**config.mk**
```make
export PLATFORM = asap7
export DESIGN_NAME = dtw_ctrl
export DESIGN_NICKNAME = d
export VERILOG_FILES = /design/src/rtl/dtw_ctrl.sv
export SDC_FILE = /design/constraint.sdc
export NUM_CORES = 1
export LEC_CHECK = 0
export BUFFER_PORTS_ARGS = -buffer_cell BUFx4_ASAP7_75t_R
export CAP_MARGIN = 20
export CORE_ASPECT_RATIO = 0.5
export CORE_MARGIN = 1
export CORE_UTILIZATION = 50
export CORNER = WC
export CTS_CLUSTER_DIAMETER = 10
export DETAILED_ROUTE_END_ITERATION = 8
export PLACE_DENSITY_LB_ADDON = 0.25
export REMOVE_ABC_BUFFERS = 1
export SKIP_CTS_REPAIR_TIMING = 1
export SYNTH_ARGS = -nofsm -noshare
export SYNTH_HDL_FRONTEND = slang
export SYNTH_SLANG_ARGS = --single-unit
```
**constraint.sdc**
```tcl
# times in ps, capacitances in fF
create_clock -name clk -period 820 [get_ports clk]
set_input_delay 205 -clock clk [delete_from_list [all_inputs] [get_ports clk]]
set_output_delay 205 -clock clk [all_outputs]
set_load 1 [all_outputs]
```
**src/rtl/dtw_ctrl.sv**
```systemverilog
// dtw_ctrl: run sequencer that streams reference-ROM and camera samples into the dtw engine,
// supervises the run with a timeout and reports a latched score. Option macro: DTW_CTRL_THRESH_EN.
module dtw_ctrl #(
  parameter int DATA_WIDTH = 10,
  parameter int SIZE       = 602,
  parameter int ADDR_WIDTH = 10,
  parameter int TIMEOUT    = 8192
) (
  input  logic                  clk,
  input  logic                  rst,
  input  logic                  start,
  output logic                  busy,
  output logic [ADDR_WIDTH-1:0] ref_addr,
  input  logic [DATA_WIDTH-1:0] ref_rdata,
  input  logic                  cam_valid,
  input  logic [DATA_WIDTH-1:0] cam_data,
  output logic                  cam_ready,
  output logic                  dtw_ready,
  output logic [DATA_WIDTH-1:0] dtw_refer,
  output logic [DATA_WIDTH-1:0] dtw_camera,
  input  logic                  dtw_ready_refer,
  input  logic                  dtw_ready_camera,
  input  logic                  dtw_done,
  input  logic [DATA_WIDTH-1:0] dtw_score,
  output logic [DATA_WIDTH-1:0] score,
  output logic                  score_valid,
  output logic                  error
`ifdef DTW_CTRL_THRESH_EN
  ,
  input  logic [DATA_WIDTH-1:0] threshold,
  output logic                  match
`endif
);

  localparam int CW = $clog2(SIZE + 1);
  localparam int TW = $clog2(TIMEOUT + 1);
  localparam logic [CW-1:0]         SIZE_C    = CW'(SIZE);
  localparam logic [TW-1:0]         TIMEOUT_C = TW'(TIMEOUT);
  localparam logic [ADDR_WIDTH-1:0] ADDR_MAX  = '1;

  typedef enum logic [2:0] {
    S_IDLE,
    S_PRIME1,
    S_PRIME2,
    S_RUN,
    S_WAIT_DONE,
    S_REPORT,
    S_ERR
  } state_t;

  state_t                state;
  logic [CW-1:0]         ref_cnt;
  logic [CW-1:0]         cam_cnt;
  logic [TW-1:0]         timer;
  logic [TW-1:0]         timer_inc;
  logic [DATA_WIDTH-1:0] ref_next;
  logic                  underflow;
  logic                  ref_take;

  // NOTE: pure continuous assigns for the request decode; nothing here can hold state, so no latch.
  assign cam_ready = (state == S_RUN) && dtw_ready_camera && (cam_cnt < SIZE_C);
  assign ref_take  = (state == S_RUN) && dtw_ready_refer && (ref_cnt < SIZE_C);
  assign timer_inc = timer + 1'b1;

  // ref_rdata is expected to reflect the current ref_addr, so ref_next always holds
  // the sample the engine will receive on its next reference request.
  // NOTE: all state below uses non-blocking assignments so every register sees pre-edge values.
  always_ff @(posedge clk or posedge rst) begin
    if (rst) begin
      state       <= S_IDLE;
      busy        <= 1'b0;
      ref_addr    <= '0;
      ref_next    <= '0;
      ref_cnt     <= '0;
      cam_cnt     <= '0;
      timer       <= '0;
      underflow   <= 1'b0;
      dtw_ready   <= 1'b0;
      dtw_refer   <= '0;
      dtw_camera  <= '0;
      score       <= '0;
      score_valid <= 1'b0;
      error       <= 1'b0;
`ifdef DTW_CTRL_THRESH_EN
      match       <= 1'b0;
`endif
    end else begin
      score_valid <= 1'b0;
      case (state)
        S_IDLE, S_ERR: begin
          if (start) begin
            ref_cnt   <= '0;
            cam_cnt   <= '0;
            timer     <= '0;
            underflow <= 1'b0;
            ref_addr  <= '0;
            error     <= 1'b0;
            busy      <= 1'b1;
            state     <= S_PRIME1;
          end
        end

        S_PRIME1: state <= S_PRIME2;

        S_PRIME2: begin
          ref_next  <= ref_rdata;
          ref_addr  <= ADDR_WIDTH'(1);
          dtw_ready <= 1'b1;
          state     <= S_RUN;
        end

        S_RUN, S_WAIT_DONE: begin
          timer <= timer_inc;
          if (ref_take) begin
            dtw_refer <= ref_next;
            ref_next  <= ref_rdata;
            ref_cnt   <= ref_cnt + 1'b1;
            if (ref_addr != ADDR_MAX) ref_addr <= ref_addr + 1'b1;
          end
          // The engine cannot stall, so a missing camera sample still burns its slot.
          if (cam_ready) begin
            if (cam_valid) dtw_camera <= cam_data;
            else           underflow  <= 1'b1;
            cam_cnt <= cam_cnt + 1'b1;
          end

          if (dtw_done) begin
            score       <= dtw_score;
            score_valid <= 1'b1;
            dtw_ready   <= 1'b0;
            state       <= S_REPORT;
          end else if (timer_inc >= TIMEOUT_C) begin
            dtw_ready <= 1'b0;
            busy      <= 1'b0;
            error     <= 1'b1;
`ifdef DTW_CTRL_THRESH_EN
            match     <= 1'b0;
`endif
            state     <= S_ERR;
          end else if (state == S_RUN && ref_cnt == SIZE_C && cam_cnt == SIZE_C) begin
            state <= S_WAIT_DONE;
          end
        end

        S_REPORT: begin
          busy <= 1'b0;
`ifdef DTW_CTRL_THRESH_EN
          match <= (score <= threshold) && !underflow;
`endif
          if (underflow) begin
            error <= 1'b1;
            state <= S_ERR;
          end else begin
            state <= S_IDLE;
          end
        end

        default: begin
          busy      <= 1'b0;
          dtw_ready <= 1'b0;
          state     <= S_IDLE;
        end
      endcase
    end
  end

endmodule
```
==> results of run 1 <==
-- power breakdown --
group	switching (W)	internal, W	leakage, nW
sequential	0.0000246	0.000136	203
combinational	0.000103	0.000114	628
clock	0.0000371	0.0000235	28.6
total	0.000164	0.000273	860
-- sequential cells by signal, indices dropped and copies added, names as in the netlist, 3 cells and up --
signal      count
cam_cnt        10
dtw_camera     10
dtw_refer      10
ref_addr       10
ref_cnt        10
ref_next       10
score          10
state           3
timer          14
-- per-layer routing --
metal	share of wire [%]	track usage [%]	routed length [um]	vias to the layer above
M1	-	-	-	1851
M2	42	20.1	522	2683
M3	45	14.2	561	293
M4	9.1	2.40	114	56
M5	4.2	2.67	52	2
M6	0	0	0	0
M7	0	0	0	-
-- kinds of logic after synthesis --
| family | after synthesis |
|---|---|
| AO/OA/AOI/OAI | 118 |
| XOR/XNOR | 14 |
| adder cells (fa/ha/maj) | 1 |
| buffers and inverters | 88 |
| flip-flops | 92 |
| other | 1 |
| AND/OR/NAND/NOR | 175 |
-- through the flow --
stage / setup slack [ps] / util, %
2_1_floorplan: 186 / -
3_3_place_gp: 182 / 61.0
6_report: 106 / 62.4
3_5_place_dp: 180 / 61.0
4_1_cts: 104 / 62.4
5_1_grt: 87.8 / 62.4
-- path summary, 6_finish.rpt --
path                            endpoint      start  depth (start not counted)  slack [ps]
max                            cam_ready   state[0]                          5         106
min                            timer[12]  timer[12]                          1          85
max reg2reg                dtw_camera[8]   state[0]                          6         267
min reg2reg                    timer[12]  timer[12]                          1          85
max in group asynchronous  dtw_camera[6]        rst                          3         481
min in group asynchronous       score[5]        rst                          2         160
-- cell type report --
| type | count | area [um2] | area share [%] |
|---|---|---|---|
| Clock inverter | 5 | 0.714 | 0.841 |
| Timing Repair Buffer | 84 | 8.50 | 10.0 |
| Inverter | 65 | 2.95 | 3.47 |
| Clock buffer | 11 | 1.20 | 1.41 |
| Tie cell | 92 | 4.02 | 4.74 |
| Tap cell | 60 | 1.75 | 2.06 |
| Multi-Input combinational cell | 308 | 30.9 | 36.4 |
| Sequential cell | 92 | 34.9 | 41.1 |
-- synthesized netlist by cell type --
| cell type | number |
|---|---|
| AND5x1 | 3 |
| OR2x4 | 1 |
| NAND2x1 | 36 |
| INVx2 | 2 |
| OA22x2 | 1 |
| XNOR2x2 | 4 |
| OR2x6 | 1 |
| AO32x1 | 3 |
| BUFx6f | 2 |
| DFFASRHQNx1 | 92 |
| BUFx2 | 14 |
| AO21x1 | 35 |
| AOI21x1 | 7 |
| OR3x1 | 24 |
| BUFx8 | 1 |
| TIEHIx1 | 1 |
| OR2x2 | 19 |
| AND2x2 | 22 |
| OA211x2 | 5 |
| OAI22x1 | 1 |
| AND3x1 | 24 |
| BUFx3 | 5 |
| NOR2x1 | 22 |
| OR4x2 | 5 |
| AO221x1 | 1 |
| AND4x1 | 4 |
| OAI21x1 | 22 |
| OA21x2 | 40 |
| OR5x1 | 2 |
| AO31x2 | 1 |
| NAND3x1 | 1 |
| OR4x1 | 9 |
| INVx3 | 1 |
| AO22x1 | 2 |
| NOR3x1 | 1 |
| XOR2x2 | 9 |
| NAND2x2 | 1 |
| MAJx2 | 1 |
| INVx1 | 62 |
| BUFx12f | 1 |
| XNOR2x1 | 1 |
==> reports/metrics.csv, run 1 <==
stage,metric,value,unit
outcome,outcome,"complete, no violations",
setup_path,Critical Path Start Type,flip-flop,
die,row count,30,
synth,Yosys warnings,1,
setup_path,CP max-delay cell,DFFASRHQNx1,
setup_path,Worst Path Buf+Inv,2,
timing,Achievable Freq,1.40,GHz
routing,Initial DRT Pass Iterations,3,
clock_network,Num CTS Buffers,9,
timing,Pins Over Slew Limit,0,
die,Initial Util,52.1,%
synth,area share of the largest cell type after synthesis,49.2,%
timing,clk_skew,7.50,ps
setup_path,CP peak stage delay,152,ps
synth,Simple-Gate Fraction of Synth Area,22.7,%
global_routing,vias in the first global route,4277,
synth,Syn Std Cell Area,70.9,um2
clock_network,Worst-path clk slew,43,ps
routing,Routed Antenna Nets,0,
place,gpl congestion,0.552,
run,MaxCap Viol Count,0,
clock_network,Max clock buf depth,2,
setup_path,critical path cell sequence,OR2x2 -> OR4x1 -> AO21x1 -> INVx1 -> BUFx4,
global_routing,global-route wire length before repair,2.05,mm
synth,XOR/XNOR share of the synthesized area,3.19,%
timing,Setup TNS,0,ps
finish,"non-filler cells, final",717,
global_routing,largest net degree at the start of global routing,67,
setup_path,WP data required,615,ps
setup_path,CP arrival,509,ps
setup_path,Worst Setup End Kind,output pin,
place,dpl hpwl,905,um
synth,largest family of logic cells by synthesized area,simple AND/OR/NAND/NOR gates,
power,Power Total,0.000439,W
finish,post-route cell area,84.9,um2
power,Pleak,860,nW
place,placed insts,701,
synth,adder-cell share of the synthesized area,0.185,%
synth,register bit total from synthesis,92,
global_routing,Overflow after GRT,0,
clock_network,Sink Count,92,
setup_path,"CP delay by family, top",flip-flops,
timing,final hold violations,0,
die,die span in y,10.4,um
finish,share of cells above drive strength 1,32.6,%
hold_path,hold crit path type,flip-flop to flip-flop,
routing,total vias in the final route,4885,
timing,Tmin final,714,ps
setup_path,CP Class,flip-flop to output pin,
finish,fill count,735,
timing,final setup fails,0,
clock_network,CTS tree,built,
timing,WHS,85.0,ps
synth,post-synthesis sequential area ratio,49.2,%
power,PD cells,5170,nW/um2
die,die extent in x,18.8,um
timing,worst-margin pin slew,243,ps
finish,most frequent cells in the layout,"92 x DFFASRHQNx1, 92 x TIEHIx1, 90 x BUFx4",
routing,drt first-iter violations,194,
routing,Avg WL per Cell,1.74,um
place,# port buffers,81,
clock_network,H-Tree Depth,3,
synth,Synth cell types,41,
routing,final wirelength,1.25,mm
global_routing,Tot GR Track Use,7.98,%
synth,complex-gate fraction of the synthesized area,17.5,%
timing,RSZ-0062 raised after global routing,no,
routing,vias per inst,6.81,
synth,leading area contributor after synthesis,DFFASRHQNx1,
setup_path,"Max FO, Critical Path",11,
routing,residual DRC count,0,
die,number of I/O pins,82,
power,Max VDD drop,0.00145,V
place,placed inst area,83.0,um2
synth,top post-synthesis cells by area,"DFFASRHQNx1 49%, OA21x2 5.8%, NAND2x1 4.4%",
timing,final period utilization,87.1,%
synth,Cells after Synth,489,
die,die area,196,um2
finish,Syn-to-layout area delta,19.7,%
die,Core Box Area,136,um2
clock_network,"Clk Latency, worst-skew pair",98,ps
clock_network,Root Driver,BUFx4,
synth,mean post-synth cell area,0.145,um2
finish,# diodes,0,
timing,relative slew slack,24.1,%
finish,final net count,689,
(Power assumes the default switching activity.)
==> run 2, diff against run 1 <==
Settings changed: RECOVER_POWER from default to 25.
==> run 2 against run 1 <==
The flow now finishes with violations (max-capacitance violations, max-slew violations). Hold slack is the same. First-iteration DRC count is the same. Final cell count is the same. Utilization is essentially flat. Total power is essentially flat. Via count is the same. Combinational power is essentially flat. Wire length is the same. Sequential share of layout area is essentially flat. Clock power is essentially flat. Maximum frequency is the same. Final area is essentially flat. Critical endpoint unchanged.
==> reports/metrics.csv, run 2 (same netlist as run 1, synthesis figures left out) <==
stage,metric,value,unit
clock_network,Sink Count,92,
power,PD cells,5170,nW/um2
power,Max VDD drop,0.00145,V
power,Power Total,0.000439,W
setup_path,"Max FO, Critical Path",11,
setup_path,CP max-delay cell,DFFASRHQNx1,
place,placed insts,701,
finish,Largest register FFs,14,
setup_path,stages on the worst setup path,5,
routing,Avg WL per Cell,1.74,um
routing,drt first-iter violations,194,
clock_network,"Clk Latency, worst-skew pair",98,ps
run,MaxCap Viol Count,1,
outcome,outcome,"finished, violations left",
clock_network,Worst-path clk slew,43,ps
setup_path,"CP delay by family, top",flip-flops,
timing,WHS,85.0,ps
finish,"non-filler cells, final",717,
timing,Setup TNS,0,ps
setup_path,CP peak stage delay,152,ps
timing,relative slew slack,-170,%
global_routing,Overflow after GRT,0,
timing,final period utilization,87.1,%
routing,total vias in the final route,4885,
timing,final setup fails,0,
finish,final net count,689,
setup_path,CP Capture Point,cam_ready,
routing,vias per inst,6.81,
die,die extent in x,18.8,um
die,number of I/O pins,82,
setup_path,CP arrival,509,ps
place,# port buffers,81,
setup_path,Critical Path Start Type,flip-flop,
finish,Syn-to-layout area delta,19.7,%
global_routing,Tot GR Track Use,7.98,%
finish,most frequent cells in the layout,"92 x DFFASRHQNx1, 92 x TIEHIx1, 90 x BUFx4",
clock_network,CTS tree,built,
die,Initial Util,52.1,%
power,Pleak,859,nW
timing,Achievable Freq,1.40,GHz
setup_path,"reg-to-reg slack, setup",267,ps
outcome,failing checks,"max-capacitance violations, max-slew violations",
die,die span in y,10.4,um
clock_network,H-Tree Depth,3,
setup_path,Worst Setup End Kind,output pin,
clock_network,Max clock buf depth,2,
power,Combinational Power Share,49.6,%
setup_path,CP Class,flip-flop to output pin,
hold_path,hold path start,timer[12],
setup_path,critical path cell sequence,OR2x2 -> OR4x1 -> AO21x1 -> INVx1 -> BUFx4,
finish,# diodes,0,
place,gpl congestion,0.552,
hold_path,hold crit path type,flip-flop to flip-flop,
finish,share of cells above drive strength 1,32.4,%
clock_network,Root Driver,BUFx4,
setup_path,Critical Path Source,state[0],
setup_path,Worst Path Buf+Inv,2,
routing,residual DRC count,0,
setup_path,WP data required,615,ps
power,Reg power frac,36.6,%
routing,Initial DRT Pass Iterations,3,
timing,Pins Over Slew Limit,67,
timing,clk_skew,7.50,ps
clock_network,Num CTS Buffers,9,
finish,Final Core Density,62.4,%
timing,RSZ-0062 raised after global routing,no,
setup_path,reg2reg end,dtw_camera[8],
routing,final wirelength,1.25,mm
die,Core Box Area,136,um2
global_routing,global-route wire length before repair,2.05,mm
die,row count,30,
finish,Biggest register,timer,
die,die area,196,um2
power,Pint,0.000274,W
timing,Tmin final,714,ps
timing,final hold violations,0,
timing,worst-margin pin slew,865,ps
global_routing,largest net degree at the start of global routing,67,
place,dpl hpwl,905,um
setup_path,Reg2Reg Depth,6,
power,Net Sw Frac,37.4,%
global_routing,vias in the first global route,4277,
power,power share of the clock group,13.8,%
setup_path,worst flop-to-flop path startpoint,state[0],
power,sw power,0.000164,W
routing,Routed Antenna Nets,0,
-- run 2: changes by cell type in the layout (fill, tap and decap cells not counted) --
cell / change
INVx1: +1
INVx4: -1
-- run 2: how the worst min path moves through the flow --
stage                     cells past startpoint  slack [ps]         to
after global placement                        1          84  timer[12]
after floorplan                               1          80  timer[12]
after CTS                                     1          85  timer[12]
after detailed placement                      1          84  timer[12]
final                                         1          85  timer[12]
after global routing                          1          90  timer[12]
-- run 2: worst register-to-register path, stage by stage (launching register included) --
cell,delay (ps)
DFFASRHQNx1,152
OR2x2,64
OR4x1,59
AO21x1,71
OR2x2,97
NAND2x1,48
OA21x2,38
-- run 2: power groups by stage --
stage	Combinational, W	Sequential [W]	Clock (W)
6_report	0.000217	0.000161	0.0000606
5_1_grt	0.000229	0.000163	0.0000650
4_1_cts	0.000219	0.000160	0.0000620
3_5_place_dp	0.000218	0.000163	0
3_3_place_gp	0.000216	0.000163	0
2_1_floorplan	0.000159	0.000162	0
-- run 2: area by class of cell --
class                           count  area, um2
Clock inverter                      5      0.714
Multi-Input combinational cell    308       30.9
Fill cell                         736       51.2
Clock buffer                       11       1.20
Tap cell                           60       1.75
Inverter                           65       2.90
Tie cell                           92       4.02
Sequential cell                    92       34.9
Timing Repair Buffer               84       8.50
-- run 2: layer usage --
metal / wire length (um) / vias up / global-route usage [%]
M1: - / 1851 / -
M2: 522 / 2683 / 20.1
M3: 561 / 293 / 14.2
M4: 114 / 56 / 2.40
M5: 52 / 2 / 2.67
M6: 0 / 0 / 0
M7: 0 / - / 0
-- run 2: per-stage QoR --
step / instance area (um2) / worst slack (ps)
6_report: 84.9 / 106
5_1_grt: 84.9 / 87.8
4_1_cts: 84.9 / 104
3_5_place_dp: 83.0 / 180
3_3_place_gp: 83.0 / 182
2_1_floorplan: 72.7 / 186
